### src/rtl/sig_lane_fifo.sv
// ============================================================================
//  Module      : sig_lane_fifo
//  Description : Multi-lane valid/ready buffer between a producing and a
//                consuming sub-block. Stores NUM_CH lanes of DW bits plus a
//                per-lane enable mask in a circular RAM of DEPTH entries.
//                Offers back-pressure, lane masking on the output, a
//                synchronous flush and optional dropping of zero-mask beats.
//  Revision    : 1.0 - initial release
// ----------------------------------------------------------------------------
//  Ports
//    clk          in   1              rising-edge clock
//    rst_n        in   1              asynchronous active-low reset
//    flush        in   1              synchronous clear of contents
//    in_valid     in   1              producer beat valid
//    in_ready     out  1              buffer can accept a beat (registered)
//    in_data      in   NUM_CH*DW      packed [NUM_CH-1:0][DW-1:0] payload
//    in_mask      in   NUM_CH         per-lane enable
//    out_valid    out  1              head entry valid (registered)
//    out_ready    in   1              consumer accepts the head
//    out_data     out  NUM_CH*DW      head payload, disabled lanes zeroed
//    out_mask     out  NUM_CH         head mask
//    count        out  clog2(DEPTH)+1 current occupancy
//    almost_full  out  1              count >= AF_LEVEL
//    drop_cnt     out  8              saturating count of dropped beats
// ============================================================================
`default_nettype none

module sig_lane_fifo #(
    parameter int DW             = 8,
    parameter int NUM_CH         = 3,
    parameter int DEPTH          = 4,
    parameter int AF_LEVEL       = 3,
    parameter int DROP_ZERO_MASK = 0
) (
    input  logic                         clk,
    input  logic                         rst_n,
    input  logic                         flush,
    input  logic                         in_valid,
    output logic                         in_ready,
    input  logic [NUM_CH-1:0][DW-1:0]    in_data,
    input  logic [NUM_CH-1:0]            in_mask,
    output logic                         out_valid,
    input  logic                         out_ready,
    output logic [NUM_CH-1:0][DW-1:0]    out_data,
    output logic [NUM_CH-1:0]            out_mask,
    output logic [$clog2(DEPTH):0]       count,
    output logic                         almost_full,
    output logic [7:0]                   drop_cnt
);

    localparam int PW = $clog2(DEPTH);
    localparam int CW = PW + 1;

    localparam logic [CW-1:0] c_depth    = CW'(DEPTH);
    localparam logic [CW-1:0] c_af_level = CW'(AF_LEVEL);
    localparam logic [7:0]    c_drop_max = 8'hFF;

    // ------------------------------------------------------------------
    // Storage (no reset: contents are meaningless once count is cleared)
    // ------------------------------------------------------------------
    logic [NUM_CH-1:0][DW-1:0] mem_data_q [DEPTH];
    logic [NUM_CH-1:0]         mem_mask_q [DEPTH];

    // ------------------------------------------------------------------
    // State registers and their next-state values
    // ------------------------------------------------------------------
    logic [PW-1:0]             wr_ptr_q,      wr_ptr_d;
    logic [PW-1:0]             rd_ptr_q,      rd_ptr_d;
    logic [CW-1:0]             count_q,       count_d;
    logic                      in_ready_q,    in_ready_d;
    logic                      out_valid_q,   out_valid_d;
    logic [NUM_CH-1:0][DW-1:0] out_data_q,    out_data_d;
    logic [NUM_CH-1:0]         out_mask_q,    out_mask_d;
    logic                      almost_full_q, almost_full_d;
    logic [7:0]                drop_cnt_q,    drop_cnt_d;

    // ------------------------------------------------------------------
    // Handshake decode
    // ------------------------------------------------------------------
    logic w_push;
    logic w_pop;
    logic w_drop;
    logic w_store;
    logic w_pop_eff;

    assign w_push    = in_valid & in_ready_q;
    assign w_pop     = out_valid_q & out_ready;
    // A zero-mask beat completes its handshake but is never written.
    assign w_drop    = (DROP_ZERO_MASK != 0) && (in_mask == '0);
    // Flush wins over both sides of the handshake.
    assign w_store   = w_push & ~w_drop & ~flush;
    assign w_pop_eff = w_pop & ~flush;

    // ------------------------------------------------------------------
    // Head selection for the registered output stage.
    // The output registers are loaded with the entry that will be at the
    // head after this edge. When that entry is being written on this very
    // edge (its slot is wr_ptr_q) it is not yet in the RAM, so take it from
    // the input. A full FIFO also has rd == wr, but then nothing is stored,
    // hence the qualification with w_store.
    // ------------------------------------------------------------------
    logic                      w_head_from_in;
    logic [NUM_CH-1:0][DW-1:0] w_head_data;
    logic [NUM_CH-1:0]         w_head_mask;
    logic [NUM_CH-1:0][DW-1:0] w_head_masked;

    assign w_head_from_in = w_store && (rd_ptr_d == wr_ptr_q);
    assign w_head_data    = w_head_from_in ? in_data : mem_data_q[rd_ptr_d];
    assign w_head_mask    = w_head_from_in ? in_mask : mem_mask_q[rd_ptr_d];

    for (genvar gi = 0; gi < NUM_CH; gi++) begin : g_lane
        assign w_head_masked[gi] = w_head_mask[gi] ? w_head_data[gi] : '0;
    end

    // ------------------------------------------------------------------
    // Next-state logic
    // ------------------------------------------------------------------
    always_comb begin
        wr_ptr_d      = wr_ptr_q;
        rd_ptr_d      = rd_ptr_q;
        count_d       = count_q;
        drop_cnt_d    = drop_cnt_q;

        if (flush) begin
            wr_ptr_d = '0;
            rd_ptr_d = '0;
            count_d  = '0;
        end else begin
            // Pointers are PW bits wide and wrap naturally at DEPTH.
            if (w_store) begin
                wr_ptr_d = wr_ptr_q + PW'(1);
            end
            if (w_pop_eff) begin
                rd_ptr_d = rd_ptr_q + PW'(1);
            end
            count_d = count_q + CW'(w_store) - CW'(w_pop_eff);
            if (w_push && w_drop && (drop_cnt_q != c_drop_max)) begin
                drop_cnt_d = drop_cnt_q + 8'd1;
            end
        end
    end

    // Status flags and head registers are all derived from the post-edge
    // occupancy so that they line up with count in the same cycle.
    always_comb begin
        in_ready_d    = (count_d < c_depth);
        almost_full_d = (count_d >= c_af_level);
        out_valid_d   = (count_d != '0);
        out_data_d    = '0;
        out_mask_d    = '0;
        if (out_valid_d) begin
            out_data_d = w_head_masked;
            out_mask_d = w_head_mask;
        end
    end

    // ------------------------------------------------------------------
    // RAM write port
    // ------------------------------------------------------------------
    always_ff @(posedge clk) begin
        if (w_store) begin
            mem_data_q[wr_ptr_q] <= in_data;
            mem_mask_q[wr_ptr_q] <= in_mask;
        end
    end

    // ------------------------------------------------------------------
    // State registers
    // ------------------------------------------------------------------
    always_ff @(posedge clk or negedge rst_n) begin
        if (!rst_n) begin
            wr_ptr_q      <= '0;
            rd_ptr_q      <= '0;
            count_q       <= '0;
            in_ready_q    <= 1'b0;
            out_valid_q   <= 1'b0;
            out_data_q    <= '0;
            out_mask_q    <= '0;
            almost_full_q <= 1'b0;
            drop_cnt_q    <= '0;
        end else begin
            wr_ptr_q      <= wr_ptr_d;
            rd_ptr_q      <= rd_ptr_d;
            count_q       <= count_d;
            in_ready_q    <= in_ready_d;
            out_valid_q   <= out_valid_d;
            out_data_q    <= out_data_d;
            out_mask_q    <= out_mask_d;
            almost_full_q <= almost_full_d;
            drop_cnt_q    <= drop_cnt_d;
        end
    end

    // ------------------------------------------------------------------
    // Outputs
    // ------------------------------------------------------------------
    assign in_ready    = in_ready_q;
    assign out_valid   = out_valid_q;
    assign out_data    = out_data_q;
    assign out_mask    = out_mask_q;
    assign count       = count_q;
    assign almost_full = almost_full_q;
    assign drop_cnt    = drop_cnt_q;

endmodule

`default_nettype wire

### config.mk
export PLATFORM = asap7
export DESIGN_NAME = sig_lane_fifo
export DESIGN_NICKNAME = d
export VERILOG_FILES = /design/src/rtl/sig_lane_fifo.sv
export SDC_FILE = /design/constraint.sdc
export NUM_CORES = 1
export LEC_CHECK = 0
export BUFFER_PORTS_ARGS = -buffer_cell BUFx2_ASAP7_75t_R
export CAP_MARGIN = 20
export CORE_UTILIZATION = 55
export CORNER = BC
export CTS_BUF_LIST = BUFx8_ASAP7_75t_R
export CTS_CLUSTER_SIZE = 8
export DETAILED_ROUTE_END_ITERATION = 10
export HOLD_SLACK_MARGIN = 3.0
export PLACE_DENSITY_LB_ADDON = 0.15
export SETUP_SLACK_MARGIN = 5.0
export SYNTH_ARGS = -nofsm -noshare
export SYNTH_HDL_FRONTEND = slang
export SYNTH_SLANG_ARGS = --single-unit
### constraint.sdc
# times in ps, capacitances in fF
create_clock -name clk -period 420 [get_ports clk]
set_clock_uncertainty 10 [all_clocks]
set_input_delay 84 -clock clk [delete_from_list [all_inputs] [get_ports clk]]
set_output_delay 84 -clock clk [all_outputs]
set_load 1 [all_outputs]
### asap7_excerpts/config.mk
# Excerpt of asap7/config.mk
# A value set with ?= is a default, which the design's own settings replace.
export DONT_USE_CELLS          = *x1p*_ASAP7* *xp*_ASAP7*
export DONT_USE_CELLS          += SDF* ICG*
export IO_PLACER_H             ?= M4
export IO_PLACER_V             ?= M5
export MIN_ROUTING_LAYER       ?= M2
export MIN_CLK_ROUTING_LAYER   ?= M4
export MAX_ROUTING_LAYER       ?= M7
### asap7_excerpts/tech.lef
# Excerpt of asap7/lef/asap7_tech_1x_201209.lef
LAYER M2
  TYPE ROUTING ;
  DIRECTION HORIZONTAL ;
  WIDTH 0.018 ;
  PITCH 0.045 0.036 ;
END M2
LAYER M3
  TYPE ROUTING ;
  DIRECTION VERTICAL ;
  PITCH 0.036 ;
  WIDTH 0.018 ;
END M3
LAYER M4
  TYPE ROUTING ;
  DIRECTION HORIZONTAL ;
  PITCH 0.048 ;
  WIDTH 0.024 ;
END M4
LAYER M5
  TYPE ROUTING ;
  DIRECTION VERTICAL ;
  PITCH 0.048 ;
  WIDTH 0.024 ;
END M5
LAYER M6
  TYPE ROUTING ;
  DIRECTION HORIZONTAL ;
  PITCH 0.064 ;
  WIDTH 0.032 ;
END M6
LAYER M7
  TYPE ROUTING ;
  DIRECTION VERTICAL ;
  PITCH 0.064 ;
  WIDTH 0.032 ;
  TYPE ROUTING ;
  DIRECTION VERTICAL ;
END M7
# Excerpt of asap7/lef/asap7sc7p5t_28_R_1x_220121a.lef
SITE asap7sc7p5t
  CLASS CORE ;
  SIZE 0.054 BY 0.270 ;
END asap7sc7p5t
### asap7_excerpts/setRC.tcl
# Excerpt of asap7/setRC.tcl
# Resistance in kohm and capacitance in fF, per um of wire. Final timing uses extracted values instead.
set_layer_rc -layer M2 -resistance 4.62311E-02 -capacitance 1.84542E-01
set_layer_rc -layer M3 -resistance 3.63251E-02 -capacitance 1.53955E-01
set_layer_rc -layer M4 -resistance 2.03083E-02 -capacitance 1.89434E-01
set_layer_rc -layer M5 -resistance 1.93005E-02 -capacitance 1.71593E-01
set_layer_rc -layer M6 -resistance 1.18619E-02 -capacitance 1.76146E-01
set_layer_rc -layer M7 -resistance 1.25311E-02 -capacitance 1.47030E-01
set_wire_rc -signal -resistance 3.23151E-02 -capacitance 1.73323E-01
set_wire_rc -clock -resistance 5.13971E-02 -capacitance 1.44549E-01
### asap7_excerpts/cells.lib
/* An excerpt, not the whole library; the values are those that the flow read. Cells: for some kinds
   of gate, the type with the most total area after synthesis of the first run. It also covers part
   of the worst setup path after synthesis of the first run. Some of that path's arcs have their
   delay table, with only the index points near the path's slews and loads. Where several tables fit
   an arc's edges, the slowest sets its delay; tables that set no delay on this path are left out.
   All files have the units and conditions of the first. Everything else is left out. */
/* asap7/lib/NLDM/asap7sc7p5t_AO_RVT_FF_nldm_211120.lib.gz */
library (asap7sc7p5t_AO_RVT_FF_nldm_211120) {
  delay_model : table_lookup;
  capacitive_load_unit (1,ff);
  leakage_power_unit : "1pW";
  time_unit : "1ps";
  voltage_unit : "1V";
  input_threshold_pct_fall : 50;
  input_threshold_pct_rise : 50;
  nom_temperature : 0;
  nom_voltage : 0.77;
  output_threshold_pct_fall : 50;
  output_threshold_pct_rise : 50;
  slew_lower_threshold_pct_fall : 10;
  slew_lower_threshold_pct_rise : 10;
  slew_upper_threshold_pct_fall : 90;
  slew_upper_threshold_pct_rise : 90;
  operating_conditions (PVT_0P77V_0C) {
    process : 1;
    temperature : 0;
    voltage : 0.77;
  }
  cell (AO21x1_ASAP7_75t_R) {
    area : 0.08748;
    leakage_power () {
      value : 82.0151;
    }
    pin (Y) {
      direction : output;
      function : "(A1 * A2) + (B)";
      max_capacitance : 46.08;
    }
    pin (A1) {
      direction : input;
      capacitance : 0.620008;
      rise_capacitance : 0.620008;
      fall_capacitance : 0.611597;
    }
    pin (A2) {
      direction : input;
      capacitance : 0.634173;
      rise_capacitance : 0.634173;
      fall_capacitance : 0.634001;
    }
    pin (B) {
      direction : input;
      capacitance : 0.634463;
      rise_capacitance : 0.626818;
      fall_capacitance : 0.634463;
    }
  }
}
/* asap7/lib/NLDM/asap7sc7p5t_INVBUF_RVT_FF_nldm_220122.lib.gz */
library (asap7sc7p5t_INVBUF_RVT_FF_nldm_211120) {
  lu_table_template (delay_template_7x7_x1) {
    variable_1 : input_net_transition;
    variable_2 : total_output_net_capacitance;
  }
  cell (BUFx2_ASAP7_75t_R) {
    area : 0.0729;
    leakage_power () {
      value : 86.9786;
    }
    pin (Y) {
      direction : output;
      function : "A";
      max_capacitance : 92.16;
      timing () {
        related_pin : "A";
        timing_sense : positive_unate;
        timing_type : combinational;
        cell_rise (delay_template_7x7_x1) {
          index_1 ("5, 10, 20");
          index_2 ("2.88, 5.76");
          values ( \
            "15.1458, 19.2469", \
            "16.6819, 20.7855", \
            "19.4002, 23.4934" \
          );
        }
      }
    }
    pin (A) {
      direction : input;
      capacitance : 0.577042;
      rise_capacitance : 0.577042;
      fall_capacitance : 0.576706;
    }
  }
  cell (INVx1_ASAP7_75t_R) {
    area : 0.04374;
    pin (Y) {
      direction : output;
      function : "!A";
      max_capacitance : 46.08;
      timing () {
        related_pin : "A";
        timing_sense : negative_unate;
        timing_type : combinational;
        cell_rise (delay_template_7x7_x1) {
          index_1 ("5, 10, 20");
          index_2 ("5.76, 11.52");
          values ( \
            "18.4988, 33.611", \
            "20.1878, 35.2695", \
            "23.6779, 38.7117" \
          );
        }
      }
    }
    pin (A) {
      direction : input;
      capacitance : 0.683716;
      rise_capacitance : 0.683678;
      fall_capacitance : 0.683716;
    }
  }
}
/* asap7/lib/NLDM/asap7sc7p5t_OA_RVT_FF_nldm_211120.lib.gz */
library (asap7sc7p5t_OA_RVT_FF_nldm_211120) {
  lu_table_template (delay_template_7x7_x1) {
    variable_1 : input_net_transition;
    variable_2 : total_output_net_capacitance;
  }
  cell (OA21x2_ASAP7_75t_R) {
    area : 0.10206;
    pin (Y) {
      direction : output;
      function : "(A1 * B) + (A2 * B)";
      max_capacitance : 92.16;
      timing () {
        related_pin : "A2";
        timing_sense : positive_unate;
        timing_type : combinational;
        cell_rise (delay_template_7x7_x1) {
          index_1 ("10, 20, 40");
          index_2 ("1.44, 2.88, 5.76, 11.52");
          values ( \
            "16.5926, 19.1316, 23.4977, 31.4478", \
            "19.3188, 21.8512, 26.2193, 34.1652", \
            "23.0486, 25.6471, 30.0836, 38.1596" \
          );
        }
      }
    }
    pin (A1) {
      direction : input;
      capacitance : 0.618357;
      rise_capacitance : 0.61012;
      fall_capacitance : 0.618357;
    }
    pin (A2) {
      direction : input;
      capacitance : 0.64849;
      rise_capacitance : 0.64849;
      fall_capacitance : 0.648421;
    }
    pin (B) {
      direction : input;
      capacitance : 0.636321;
      rise_capacitance : 0.636321;
      fall_capacitance : 0.629252;
    }
  }
}
/* asap7/lib/NLDM/asap7sc7p5t_SIMPLE_RVT_FF_nldm_211120.lib.gz */
library (asap7sc7p5t_SIMPLE_RVT_FF_nldm_250407) {
  lu_table_template (delay_template_7x7) {
    variable_1 : input_net_transition;
    variable_2 : total_output_net_capacitance;
  }
  cell (FAx1_ASAP7_75t_R) {
    area : 0.20412;
    pin (CON) {
      direction : output;
      function : "(!A * !B) + (!A * !CI) + (!B * !CI)";
      max_capacitance : 46.08;
      timing () {
        related_pin : "CI";
        timing_sense : negative_unate;
        timing_type : combinational;
        when : "(!A * B)";
        cell_rise (delay_template_7x7) {
          index_1 ("10, 20");
          index_2 ("0.72, 1.44, 2.88");
          values ( \
            "14.9002, 18.8075, 26.4331", \
            "17.9819, 21.8717, 29.5052" \
          );
        }
      }
    }
    pin (SN) {
      direction : output;
      function : "(A * B * !CI) + (A * !B * CI) + (!A * B * CI) + (!A * !B * !CI)";
      max_capacitance : 46.08;
    }
    pin (A) {
      direction : input;
      capacitance : 2.04328;
      rise_capacitance : 2.04328;
      fall_capacitance : 2.0414;
    }
    pin (B) {
      direction : input;
      capacitance : 2.24198;
      rise_capacitance : 2.23871;
      fall_capacitance : 2.24198;
    }
    pin (CI) {
      direction : input;
      capacitance : 1.65129;
      rise_capacitance : 1.64904;
      fall_capacitance : 1.65129;
    }
  }
  cell (NOR2x1_ASAP7_75t_R) {
    area : 0.08748;
    cell_leakage_power : 45.8729;
    leakage_power () {
      value : 45.8729;
    }
    pin (Y) {
      direction : output;
      function : "(!A * !B)";
      max_capacitance : 46.08;
    }
    pin (A) {
      direction : input;
      capacitance : 1.08944;
      rise_capacitance : 1.05275;
      fall_capacitance : 1.08944;
    }
    pin (B) {
      direction : input;
      capacitance : 1.10419;
      rise_capacitance : 1.10419;
      fall_capacitance : 1.10223;
    }
  }
  cell (XNOR2x2_ASAP7_75t_R) {
    area : 0.16038;
    pin (Y) {
      direction : output;
      function : "(A * B) + (!A * !B)";
      max_capacitance : 92.16;
      timing () {
        related_pin : "B";
        timing_sense : non_unate;
        timing_type : combinational;
        cell_rise (delay_template_7x7) {
          index_1 ("5, 10");
          index_2 ("1.44, 2.88");
          values ( \
            "20.2804, 22.5535", \
            "21.748, 24.0141" \
          );
        }
      }
    }
    pin (A) {
      direction : input;
      capacitance : 1.08224;
      rise_capacitance : 1.07583;
      fall_capacitance : 1.08224;
    }
    pin (B) {
      direction : input;
      capacitance : 1.01434;
      rise_capacitance : 1.01434;
      fall_capacitance : 0.918217;
    }
  }
}
/* asap7/lib/NLDM/asap7sc7p5t_SEQ_RVT_FF_nldm_220123.lib */
library (asap7sc7p5t_SEQ_RVT_FF_nldm_220123) {
  cell (DFFHQNx1_ASAP7_75t_R) {
    area : 0.2916;
    leakage_power () {
      value : 150.698;
    }
    pin (QN) {
      direction : output;
      function : "IQN";
      max_capacitance : 46.08;
    }
    pin (CLK) {
      direction : input;
      capacitance : 0.52201;
      rise_capacitance : 0.517449;
      fall_capacitance : 0.52201;
    }
    pin (D) {
      direction : input;
      capacitance : 0.62135;
      rise_capacitance : 0.62135;
      fall_capacitance : 0.619256;
    }
    ff (IQN,IQNN) {
      clocked_on : "CLK";
      next_state : "!D";
    }
  }
}
# Word level (Yosys, flattened, before mapping)
# Memories as Yosys holds them, arrays and structs flattened.
# Index checks and enable logic that the tools add are counted.
# totals
output_inout_bits	41
mem_count	2
ramBits	108
regBits	37
inputBits	32
# memory_table
memory	words	word_bits	read_ports	rd_clocked_by_memory_dff	write_ports	line	rtl
mem_data_q	4	24	1	0	1	61	logic [NUM_CH-1:0][DW-1:0] mem_data_q [DEPTH];
mem_mask_q	4	3	1	0	1	62	logic [NUM_CH-1:0] mem_mask_q [DEPTH];
# op_classes
muxes	14
order_cmp	2
add_sub_neg	4
bitwise	5
n_eq_ne	1
n_reduce_logical	3
# ops
operator	n
$mux W24	2
$mux W8	3
$mux W3	3
$mux W2	4
$add A2 B1 Y2 const B	2
$and A1 B1 Y1	4
$add A3 B1 Y3	1
$ge A3 B2 Y1 const B	1
$lt A3 B3 Y1 const B	1
$reduce_bool A3 Y1	1
$sub A3 B1 Y3	1
$eq A2 B2 Y1	1
$mux W1	2
$reduce_bool A2 Y1	1
$logic_and A1 B1 Y1	1
$not A1 Y1	1

# Depth between registers and ports, before layout
# Gate-level depths: netlist of the first run.
# logic_depth
word_depth	9
ltp_mapped	12
depth_no_buf	10

# Worst setup path after synthesis of the first run
# No wires, ideal clock.
# synth_timing
path_kind	input port to flip-flop
start	input flush
end	register out_data_q, in the netlist out_data[0]
arrival_ps	333.1
slack_ps	62.0
cell_stages	12
setup_ps	14.9
cell_sequence	BUFx3 > INVx1 > AND3x1 > OA21x2 > OAI21x1 > FAx1 > XNOR2x2 > XNOR2x2 > AO21x1 > OA21x2 > BUFx2 > AO33x2
# synth_lines
element	line	rtl
from (decl)	37	input logic flush,
to (signal assigned)	187	out_data_q <= out_data_d;
to (decl)	72	logic [NUM_CH-1:0][DW-1:0] out_data_q, out_data_d;

# The excerpt's cells in the synthesized netlist of the first run
# synth_cell_usage
lib_cell	n	area_um2
DFFHQNx1	108	31.493
AO21x1	127	11.110
NOR2x1	73	6.386
BUFx2	57	4.155
OA21x2	39	3.980
INVx1	43	1.881
XNOR2x2	4	0.642
FAx1	1	0.204
types not in the excerpt (26)	235	37.033
total	687	96.884

# Cell delays on the worst setup path before layout of the first run
# No wires, ideal clock.
# synth_path_start
path_kind	input port to flip-flop
input_arrival_ps	84.0
# synth_path_arcs
lib_cell	pins	edge_in_out	in_slew_ps	output_load_fF	arc_delay_ps	out_arrival_ps
BUFx3	A -> Y	fall -> fall	0.0	5.24	14.4	98.4
INVx1	A -> Y	fall -> rise	11.9	6.71	23.3	121.7
AND3x1	A -> Y	rise -> rise	41.6	2.57	29.7	151.4
OA21x2	B -> Y	rise -> rise	20.4	1.08	18.3	169.7
OAI21x1	A2 -> Y	rise -> fall	8.4	1.65	8.7	178.5
FAx1	CI -> CON	fall -> rise	15.0	1.08	18.4	196.8
XNOR2x2	A -> Y	rise -> fall	29.5	0.92	28.8	225.7
XNOR2x2	B -> Y	fall -> rise	7.6	1.21	20.7	246.4
AO21x1	A2 -> Y	rise -> rise	8.3	2.44	18.4	264.8
OA21x2	A2 -> Y	rise -> rise	18.1	3.72	22.6	287.4
BUFx2	A -> Y	rise -> rise	15.4	5.67	22.1	309.5
AO33x2	B1 -> Y	rise -> rise	19.8	0.62	23.6	333.1
# synth_capture
arrival_ps	333.1
t_required_ps	395.1
slack_ps	62.0

==> results of run 1 <==
-- cells by family after synthesis --
| group | after synthesis | synth area share, % |
|---|---|---|
| buf+inv | 111 | 7.19 |
| xor+xnor | 4 | 0.662 |
| compound gates | 257 | 29.5 |
| flops | 145 | 47.0 |
| simple gates | 167 | 15.3 |
| other cells | 2 | 0.0903 |
| fa+ha+maj | 1 | 0.211 |
-- worst max-delay path, cell delays in order --
cell,delay [ps]
BUFx2,18
INVx1,29
AND3x1,32
OA21x2,19
OAI21x1,9
FAx1,19
XNOR2x2,25
XNOR2x2,26
AO21x1,20
OA21x2,41
AO33x2,41
-- cell usage after synthesis (2+ instances only) --
library cell,n,share of area [%]
AO21x1,127,11
DFFHQNx1,108,33
NOR2x1,73,6.6
BUFx2,57,4.3
INVx1,43,1.9
OA21x2,39,4.1
DFFASRHQNx1,37,14
AND3x1,35,3.2
NAND2x1,35,3.2
AOI211x1,28,5.1
OAI21x1,27,3.3
AO33x2,24,3.6
OR3x1,8,0.72
BUFx3,7,0.63
AND2x2,4,0.36
OA211x2,4,0.48
OR2x2,4,0.36
XNOR2x2,4,0.66
INVx2,3,0.18
AND4x1,2,0.21
AO31x2,2,0.48
OA31x2,2,0.45
OR4x1,2,0.21
OR5x1,2,0.24
-- how the worst max path moves through the flow --
| stage | startpoint | to | slack (ps) | cells after the start |
|---|---|---|---|---|
| 2_1_floorplan | flush | out_data[0]$_DFF_PN0_ | 62 | 12 |
| 4_1_cts | flush | out_data[11]$_DFF_PN0_ | 84 | 11 |
| 3_5_place_dp | flush | out_data[14]$_DFF_PN0_ | 37 | 11 |
| 3_3_place_gp | flush | out_data[22]$_DFF_PN0_ | 42 | 11 |
| 6_report | flush | out_data[11]$_DFF_PN0_ | 78 | 11 |
| 5_1_grt | flush | out_data[11]$_DFF_PN0_ | 75 | 11 |
-- cell type report --
cell class              count  area share, %
flip-flops and latches    145           42.6
multi-input cells         429           41.5
repair buffers             75           5.38
clock buffers              22           3.61
well taps                  96           2.62
inverters                  46           1.93
tie cells                  45           1.84
clock inverters             9          0.478
-- metal layers --
metal / vias up / part of all wire, %
M1: 2483 / -
M2: 3538 / 38
M3: 411 / 49
M4: 63 / 9.9
M5: 0 / 3.3
M6: 0 / 0
M7: - / 0
-- registers in the layout (all words and copies together) (netlist names) --
register,count
mem_data_q,96
out_data,24
mem_mask_q,12
count,3
out_mask,3
rd_ptr_q,2
wr_ptr_q,2
almost_full,1
in_ready,1
out_valid,1
-- power groups by stage --
stage          registers, mW  clock network, mW  logic [mW]
2_1_floorplan           1.08                  0       0.762
3_3_place_gp            1.10                  0       0.846
3_5_place_dp            1.10                  0       0.857
4_1_cts                 1.09              0.434       0.862
5_1_grt                 1.10              0.449       0.906
6_report                1.09              0.428       0.863
==> key figures, run 1 <==
Setup path
  • R2r worst-path depth: 10
  • FF-to-FF Start: in_ready$_DFF_PN0_
  • Crit path DAT: 371 ps
  • Register-to-register setup slack: ~90 ps
  • CP Max Fanout: 24
  • Critical Path RT: between 400 and 500 ps
  • Critical path capture point type: flop
  • Worst Path Class, Setup: primary input to flop
  • CP Launch Type: primary input
  • R2r endpoint: out_data[11]$_DFF_PN0_

GRT
  • M2 Use GR: 23.1%
  • GRT Total Usage: between 10% and 20%
  • First-pass GRT wire length: roughly 3000 um
  • GR peak layer: M2
  • Pin count of the biggest net entering global routing: 55
  • M4 usage: 2.89%
  • Vias in the first global route: around 6,200
  • GR Util M3: approximately 20%
  • Grt ovf: 0

Clock network
  • CTS clk-pin slew, worst paths: between 10 and 15 ps
  • Setup bufs post-CTS: 0
  • CTS tree: built
  • Sink Count: approximately 150
  • # hold bufs at CTS: 0
  • Post-cts sizing count: 0
  • CTS Buf Count: 17
  • H-Tree Depth: 4
  • Root Driver: BUFx8
  • Clk buf depth: 2
  • Latest clock arrival within the worst-skew pair: between 40 and 50 ps

Routing
  • DR pass1 iterations: 4
  • M3 wire len: a little over 900 um
  • DRT iter0 DRCs: 179
  • Drt total wl: 1860 um
  • DR vias/cell: roughly 7.5
  • Post-DRT Antenna Nets: 0
  • Routed WL per cell: roughly 2.1 um
  • Vias after detailed routing: around 6,500
  • Routed M2 length: about 700 um
  • Residual DRC: 0
  • DR WL M4: 184 um

Final layout
  • Fill cell count: 886
  • Fraction of layout cells with a size suffix above 1: ~25%
  • Area of the multi-input gates: approximately 44 um2
  • Seq. cell area: approximately 46 um2
  • Post-route insts no fill: just under 900
  • NumNets Final: between 700 and 800
  • Area growth, synth to finish: 10.2%
  • Final Instance Area: between 100 and 150 um2
  • Antenna cells: 0
  • Post-route core utilization: between 60% and 70%
  • Most frequent cells in the layout: 127 x AO21x1, 108 x DFFHQNx1, 73 x NOR2x1, 64 x BUFx2, 47 x INVx1
  • Commonest non-fill, non-tap cell in the layout: AO21x1

Logic synthesis
  • Distinct cells, synth: 34
  • Post-synth top flop: DFFHQNx1
  • Synthesis Warnings: 1
  • Syn Area/Cell: about 0.14 um2
  • Synthesized flop and latch total: roughly 150
  • Cell Area, Synth: around 97 um2
  • Cells after Synth: just under 700
  • Register area share after synthesis: between 40% and 50%
  • FFs w/ async S/R, synth: 25.5%

Placed design
  • Setup Slack @ Placement: around 37 ps
  • Dpl cell area: between 100 and 150 um2
  • Routability Congestion: ~0.54
  • I/O Buffers: 64
  • Post-DP HPWL: 1160 um
  • Cells after DPL: ~840

Die
  • Initial Util: a little under three fifths
  • Die height: ~15 um
  • Die Area: 233 um2
  • Ports: 73
  • Placement row count: between 40 and 50
  • Core Area: about 170 um2
  • Die W: approximately 15 um

Worst hold path
  • Worst hold path class: flop to flop
  • Hold Crit Start: mem_data_q[0][11]$_DFFE_PP_
  • Hold worst-path end: mem_data_q[0][11]$_DFFE_PP_
  • Hold Path Cell Cnt: 2

Outcome
  • Status: finished, final reports clean

Power and ir drop
  • Switching Fraction: a little under a third
  • VDD IR max: between 5 and 6 mV
  • Internal Pwr Total: 1.64 mW
  • PD cells: ~22,000 nW/um2
  • Comb pwr share: 36.3%
  • Sequential share of power: a little under half
  • Switching power: 0.737 mW
  • Tot Pwr: ~2.4 mW
  • Leakage power: between 50 and 60 nW
  • Clock power share: 18.0%

STA
  • Relative slew margins: between 50% and 60%
  • Setup ws final: ~80 ps
  • Fin crit share: 81.4%
  • Hold slack: 34.9 ps
  • Final setup TNS: 0 ps
  • Setup violators final: 0
  • Achievable frequency: between 2 and 3 GHz
  • Fin crit period: 342 ps
  • Slew @ Worst Pin: 137 ps
  • Final Hold Violating Endpoints: 0
  • Max-slew violations: 0
  • RSZ-0062 raised after global routing: false

Flow run
  • Number of max-cap violations: 0
No activity file was read; power rests on OpenSTA's default activity.
==> run 2: changes to the inputs <==
Settings changed: ABC_AREA set to 1.
Clock period 420 ps to 350 ps, I/O delays scaled along.
==> run 2 against run 1 <==
  * Clock power up 11%
  * Combinational power up 34%
  * Non-clock buffer count up 11
  * Via count up 7.0%
  * Design area up 16%
  * Routed wire length down 2.4%
  * Cell count up 35%
  * Area after synthesis up 15%
  * First-iteration DRC count down 30%
  * Largest cell class is now multi-input gates
==> key figures, run 2 <==
Clock network
  • CTS clk-pin slew, worst paths: 14 ps (+3 ps)
  • Latest clock arrival within the worst-skew pair: 48 ps (about the same)
  • Setup bufs post-CTS: 0 (unchanged)
  • CTS Buf Count: 17 (unchanged)
  • Post-cts sizing count: 0 (unchanged)
  • Clk buf depth: 2 (unchanged)
  • CTS tree: built
  • Root Driver: BUFx8
  • # hold bufs at CTS: 0 (unchanged)
  • H-Tree Depth: 4 (unchanged)
  • Sink Count: 145 (unchanged)

Setup path
  • CP Launch Type: flop
  • Critical path capture point type: flop
  • CP startpoint: out_valid$_DFF_PN0_
  • Max stage delay on crit path: 58 ps (+17 ps)
  • CP bufs+invs: 2 (unchanged)
  • Register-to-register setup slack: 43 ps (-46 ps)
  • Crit path DAT: 329 ps (-43 ps)
  • FF-to-FF Start: out_valid$_DFF_PN0_
  • Cell Chain, Critical Path: NOR2x2, NAND2x1, OAI21x1, NAND2x1, FAx1, INVx1, NOR2x1, INVx1, OAI21x1, AOI21x1, AOI21x1, NAND2x2, NOR2x1
  • Critical path's top delay family: simple AND/OR/NAND/NOR gates
  • Worst Path Class, Setup: flop to flop
  • Crit-path slowest cell: DFFASRHQNx1
  • R2r worst-path depth: 13 (+3)
  • Critical Path RT: 372 ps (-78 ps)
  • CP Max Fanout: 9 (-63%)
  • R2r endpoint: out_data[16]$_DFF_PN0_

STA
  • Final Hold Violating Endpoints: 0 (unchanged)
  • Setup violators final: 0 (unchanged)
  • Max-slew violations: 0 (unchanged)
  • RSZ-0062 raised after global routing: false
  • Hold slack: 26.6 ps (-8.30 ps)
  • Achievable frequency: 3.26 GHz
  • Relative slew margins: 58.7% (+1.5 points)
  • Fin crit share: approximately 90%
  • Slew @ Worst Pin: 132 ps (-4.87 ps)
  • Setup ws final: 43.0 ps (-35.3 ps)
  • Fin crit period: just over 300 ps
  • Final setup TNS: 0 ps (unchanged)

Worst hold path
  • Hold Crit Start: in_data[13]
  • Hold worst-path end: mem_data_q[1][13]$_DFFE_PP_
  • Worst hold path class: primary input to flop
  • Hold Path Cell Cnt: 2 (unchanged)

Final layout
  • Post-route insts no fill: 1,167 (+35%)
  • Most frequent cells in the layout: 239 x NOR2x1, 184 x INVx1, 114 x NAND2x1, 111 x AO21x1, 108 x DFFHQNx1
  • Max reg flops: 96 (unchanged)
  • Fraction of layout cells with a size suffix above 1: 13.0% (-12 points)
  • NumNets Final: 1,083 (+37%)
  • Final Instance Area: 124 um2 (+16%)
  • Area growth, synth to finish: 11.1%
  • Reg with most FFs: mem_data_q
  • Post-route core utilization: 62.1% (-0.12 points)
  • Commonest non-fill, non-tap cell in the layout: NOR2x1
  • Antenna cells: 0 (unchanged)

Logic synthesis
  • Top post-synthesis cells by count: 239 x NOR2x1, 182 x INVx1, 116 x NAND2x1
  • FFs w/ async S/R, synth: 25.5% (unchanged)
  • Syn Area/Cell: 0.117 um2 (-17%)
  • Synthesis Warnings: 1 (unchanged)
  • Distinct cells, synth: 26 (-24%)
  • Most area-hungry cell type in the Yosys netlist: DFFHQNx1
  • Top-count cell post-synth: NOR2x1
  • Register area share after synthesis: 40.8% (-6.2 points)
  • Cells after Synth: 951 (+38%)
  • Area share of the largest cell type after synthesis: 28.3% (-4.3 points)
  • Post-synth top flop: DFFHQNx1
  • Cell Area, Synth: 111 um2 (+15%)
  • Synthesized flop and latch total: 145 (unchanged)
  • Ranking of synthesized cells by area: DFFHQNx1 28%, NOR2x1 19%, DFFASRHQNx1 13%, NAND2x1 9.1%, AO21x1 8.7%

Die
  • Initial Util: 55.9% (-0.60 points)
  • Ports: 73 (unchanged)
  • Core Area: 199 um2 (+16%)
  • Die height: 16.2 um (+6.3%)
  • Placement row count: 52 (+8.3%)
  • Die Area: 264 um2 (+13%)
  • Die W: 16.2 um (+6.3%)

GRT
  • First-pass GRT wire length: 3050 um (+0.99%)
  • Pin count of the biggest net entering global routing: 51 (-7.3%)
  • Grt ovf: 0 (unchanged)
  • GRT Total Usage: 8.92% (-1.2 points)
  • Vias in the first global route: 6,776 (+9.4%)

Routing
  • DRT iter0 DRCs: 125 (-30%)
  • Post-DRT Antenna Nets: 0 (unchanged)
  • DR pass1 iterations: 3 (-1)
  • Residual DRC: 0 (unchanged)
  • DR vias/cell: 5.96 (-20%)
  • Routed WL per cell: 1.56 um (-27%)
  • Vias after detailed routing: 6,952 (+7.0%)
  • M3 wire len: 900 um (-1.3%)
  • Drt total wl: 1820 um (-2.4%)
  • Routed M2 length: 735 um (+4.7%)
  • DR WL M4: 125 um (-32%)

Power and ir drop
  • Tot Pwr: 2.80 mW (+18%)
  • VDD IR max: 5.39 mV (+6.1%)
  • PD cells: 22,600 nW/um2 (+1.4%)
  • Clock power share: 17.0% (-1.0 points)
  • Comb pwr share: 41.5% (+5.2 points)
  • Switching Fraction: 37.1% (+6.1 points)
  • Internal Pwr Total: 1.76 mW (+7.3%)
  • Leakage power: 68.3 nW (+19%)
  • Switching power: 1.04 mW (+41%)
  • Sequential share of power: 41.5% (-4.2 points)

Placed design
  • Routability Congestion: 0.542 (+0.72%)
  • Setup Slack @ Placement: 14.3 ps (-23.0 ps)
  • I/O Buffers: 64 (unchanged)
  • Dpl cell area: 120 um2 (+17%)
  • Post-DP HPWL: 1280 um (+10%)
  • Cells after DPL: 1,135 (+36%)

Outcome
  • Status: finished, final reports clean

Flow run
  • Number of max-cap violations: 0 (unchanged)
-- run 2: power by group through the flow --
| stage | Combinational (mW) | Clock, mW | Sequential [mW] |
|---|---|---|---|
| CTS | 1.17 | 0.481 | 1.17 |
| global route | 1.23 | 0.497 | 1.18 |
| global placement | 1.15 | 0 | 1.18 |
| floorplan | 1.03 | 0 | 1.17 |
| detailed placement | 1.16 | 0 | 1.18 |
| finish | 1.16 | 0.476 | 1.16 |
-- run 2: cells by family (layout without fill, tap and decap cells) --
group | Yosys count | after routing | share of synthesized area (%)
compound gates | 189 | 189 | 16.9
fa+ha+maj | 1 | 1 | 0.183
buf+inv | 235 | 304 | 11.0
flops | 145 | 145 | 40.8
xor+xnor | 3 | 3 | 0.432
simple gates | 376 | 376 | 30.6
other cells | 2 | 45 | 0.0785
-- run 2: per-layer routing --
metal / track usage (%) / vias up / part of all wire (%)
M1: - / 2977 / -
M5: 2.70 / 0 / 3.1
M6: 0 / 0 / 0
M3: 18.5 / 257 / 50
M4: 2.27 / 54 / 6.9
M7: 0 / - / 0
M2: 19.9 / 3664 / 40
-- run 2: worst max-delay path by stage --
stage                                  end  cells past startpoint
floorplan            out_data[0]$_DFF_PN0_                     14
global placement    out_data[14]$_DFF_PN0_                     15
detailed placement  out_data[14]$_DFF_PN0_                     15
CTS                 out_data[11]$_DFF_PN0_                     13
global route        out_data[19]$_DFF_PN0_                     13
finish              out_data[16]$_DFF_PN0_                     13
-- run 2: final cells by class --
cell class                 instances  area (um2)
tap                              104        3.03
clock buffer                      17        2.97
tie                               45        1.97
sequential                       145        45.5
fill                            1230        75.5
inverter                         186        8.22
clock inverter                    15       0.977
multi-input combinational        569        53.7
timing repair buffer              86        7.46
-- run 2: worst reg2reg max path, stage by stage, from the launching register on --
cell and delay (ps):
DFFASRHQNx1 58, NOR2x2 25, NAND2x1 24, OAI21x1 16
NAND2x1 14, FAx1 35, INVx1 10, NOR2x1 10
INVx1 9, OAI21x1 7, AOI21x1 17, AOI21x1 20
NAND2x2 22, NOR2x1 14
==> run 3: changes to the inputs <==
Clock period 350 ps to 370 ps, I/O delays scaled along.
==> run 3 against run 2 <==
  * Global-route usage fell by 0.069 points
  * Register-to-register slack improved by 21 ps
  * Setup slack improved by 21 ps
==> key figures, run 3 (synthesis results as in run 2) <==
Outcome
  • Status: finished, final reports clean

GRT
  • Vias in the first global route: 6,660 (-1.7%)
  • GR peak layer: M2
  • Grt ovf: 0 (unchanged)
  • GR Util M3: 17.7% (-0.81 points)
  • M2 Use GR: 20.5% (+0.63 points)
  • M4 usage: 2.33% (+0.060 points)
  • GRT Total Usage: 8.85% (-0.069 points)
  • First-pass GRT wire length: 3020 um (-0.98%)
  • Pin count of the biggest net entering global routing: 54 (+5.9%)

Final layout
  • Max reg flops: 96 (unchanged)
  • Commonest non-fill, non-tap cell in the layout: NOR2x1
  • Most frequent cells in the layout: 239 x NOR2x1, 184 x INVx1, 114 x NAND2x1, 111 x AO21x1, 108 x DFFHQNx1
  • Reg with most FFs: mem_data_q
  • Area growth, synth to finish: 10.9%
  • NumNets Final: 1,078 (-0.46%)
  • Fraction of layout cells with a size suffix above 1: 12.6% (-0.41 points)
  • Final Instance Area: 124 um2 (-0.22%)
  • Antenna cells: 0 (unchanged)

Clock network
  • Clk buf depth: 2 (unchanged)
  • Sink Count: 145 (unchanged)
  • Root Driver: BUFx8
  • # hold bufs at CTS: 0 (unchanged)
  • CTS clk-pin slew, worst paths: 13 ps (about the same)
  • CTS tree: built
  • H-Tree Depth: 4 (unchanged)
  • CTS Buf Count: 17 (unchanged)
  • Latest clock arrival within the worst-skew pair: 48 ps (about the same)
  • Setup bufs post-CTS: 0 (unchanged)
  • Post-cts sizing count: 0 (unchanged)

Setup path
  • Critical Path RT: 392 ps (+20 ps)
  • Crit path DAT: 328 ps (about the same)
  • CP Max Fanout: 9 (unchanged)
  • FF-to-FF Start: out_valid$_DFF_PN0_
  • CP Launch Type: flop
  • Worst Path Class, Setup: flop to flop
  • CP startpoint: out_valid$_DFF_PN0_
  • Critical path capture point type: flop

Routing
  • DR pass1 iterations: 2 (-1)
  • Drt total wl: 1810 um (-0.55%)
  • M3 wire len: 861 um (-4.3%)
  • DR vias/cell: 5.95 (-0.19%)
  • Routed WL per cell: 1.56 um (-0.12%)
  • Post-DRT Antenna Nets: 0 (unchanged)
  • DRT iter0 DRCs: 116 (-7.2%)
  • DR WL M4: 130 um (+4.0%)
  • Routed M2 length: 762 um (+3.7%)
  • Residual DRC: 0 (unchanged)
  • Vias after detailed routing: 6,909 (-0.62%)

Power and ir drop
  • PD cells: 21,600 nW/um2 (-4.4%)
  • Clock power share: 18.1% (+1.1 points)
  • Switching power: 0.978 mW (-5.9%)
  • Sequential share of power: 41.2% (-0.3 points)
  • Internal Pwr Total: 1.69 mW (-3.8%)
  • VDD IR max: 7.06 mV (+31%)
  • Leakage power: 67.7 nW (-0.88%)
  • Switching Fraction: 36.6% (-0.51 points)
  • Comb pwr share: 40.7% (-0.8 points)

Die
  • Die W: 16.2 um (unchanged)
  • Core Area: 199 um2 (unchanged)
  • Placement row count: 52 (unchanged)
  • Die height: 16.2 um (unchanged)
  • Ports: 73 (unchanged)
  • Initial Util: 55.9% (unchanged)
  • Die Area: 264 um2 (unchanged)

STA
  • Fin crit period: 306 ps (-1.22 ps)
  • Setup violators final: 0 (unchanged)
  • RSZ-0062 raised after global routing: false
  • Slew @ Worst Pin: 133 ps (+1.07 ps)
  • Final setup TNS: 0 ps (unchanged)
  • Relative slew margins: 58.4% (-0.33 points)
  • Max-slew violations: 0 (unchanged)
  • Fin crit share: 82.6% (-5.1 points)
  • Final Hold Violating Endpoints: 0 (unchanged)
  • Achievable frequency: 3.27 GHz (+0.40%)

Flow run
  • Number of max-cap violations: 0 (unchanged)

Placed design
  • Dpl cell area: 119 um2 (-0.56%)
  • I/O Buffers: 64 (unchanged)
  • Post-DP HPWL: 1250 um (-2.2%)
  • Routability Congestion: 0.550 (+1.4%)

Worst hold path
  • Hold Crit Start: in_data[21]
  • Worst hold path class: primary input to flop
==> run 3: changes by cell type in the layout (fill, tap and decap cells not counted), sizes merged <==
cell / change
BUF: -2
INV: -3
==> run 3: final cells by class <==
type,count,area [um2]
inverters,186,8.22
clock inverters,12,0.846
fillers,1180,75.8
clock buffers,20,3.50
multi-input cells,569,53.7
well taps,104,3.03
repair buffers,81,6.79
tie cells,45,1.97
flip-flops and latches,145,45.5
==> run 3: worst paths after layout <==
path,slack [ps],cells past startpoint,endpoint
setup / recovery,64,13,out_data[8]$_DFF_PN0_
hold / removal,31,2,mem_data_q[1][21]$_DFFE_PP_
setup reg to reg,64,13,out_data[8]$_DFF_PN0_
hold reg to reg,36,2,mem_data_q[2][16]$_DFFE_PP_
max in group asynchronous,281,1,out_data[4]$_DFF_PN0_
min in group asynchronous,36,1,out_data[18]$_DFF_PN0_
==> run 3: per-stage QoR <==
step                      setup WS, ps  total power, mW  std cells  hold slack (ps)  util (%)
final                             64.3             2.67       1162             31.1      62.0
after global routing              51.3             2.77       1162             29.4      62.0
after CTS                         64.6             2.68       1162             29.6      62.0
after detailed placement          30.3             2.21       1130             36.0      59.8
after global placement            33.5             2.20       1129             36.1      59.7
after floorplan                   60.0             2.08        994             35.2         -
==> run 3: layer usage <==
| layer | vias up | share of wire (%) |
|---|---|---|
| M7 | - | 0 |
| M6 | 0 | 0 |
| M5 | 0 | 2.9 |
| M4 | 57 | 7.2 |
| M3 | 261 | 48 |
| M2 | 3624 | 42 |
| M1 | 2967 | - |
==> run 3: critical path: stages (launching register included) <==
cell	delay, ps
DFFASRHQNx1	59
NOR2x2	25
NAND2x1	23
OAI21x1	15
NAND2x1	13
FAx1	34
INVx1	10
NOR2x1	10
INVx1	9
OAI21x1	7
AOI21x1	18
AOI21x1	19
NAND2x2	21
NOR2x1	11
==> run 3: power groups by stage <==
| stage | registers [mW] | clock network [mW] | logic [mW] |
|---|---|---|---|
| 4_1_cts | 1.10 | 0.490 | 1.09 |
| 3_5_place_dp | 1.12 | 0 | 1.09 |
| 3_3_place_gp | 1.12 | 0 | 1.08 |
| 6_report | 1.10 | 0.483 | 1.09 |
| 5_1_grt | 1.11 | 0.505 | 1.15 |
| 2_1_floorplan | 1.10 | 0 | 0.971 |
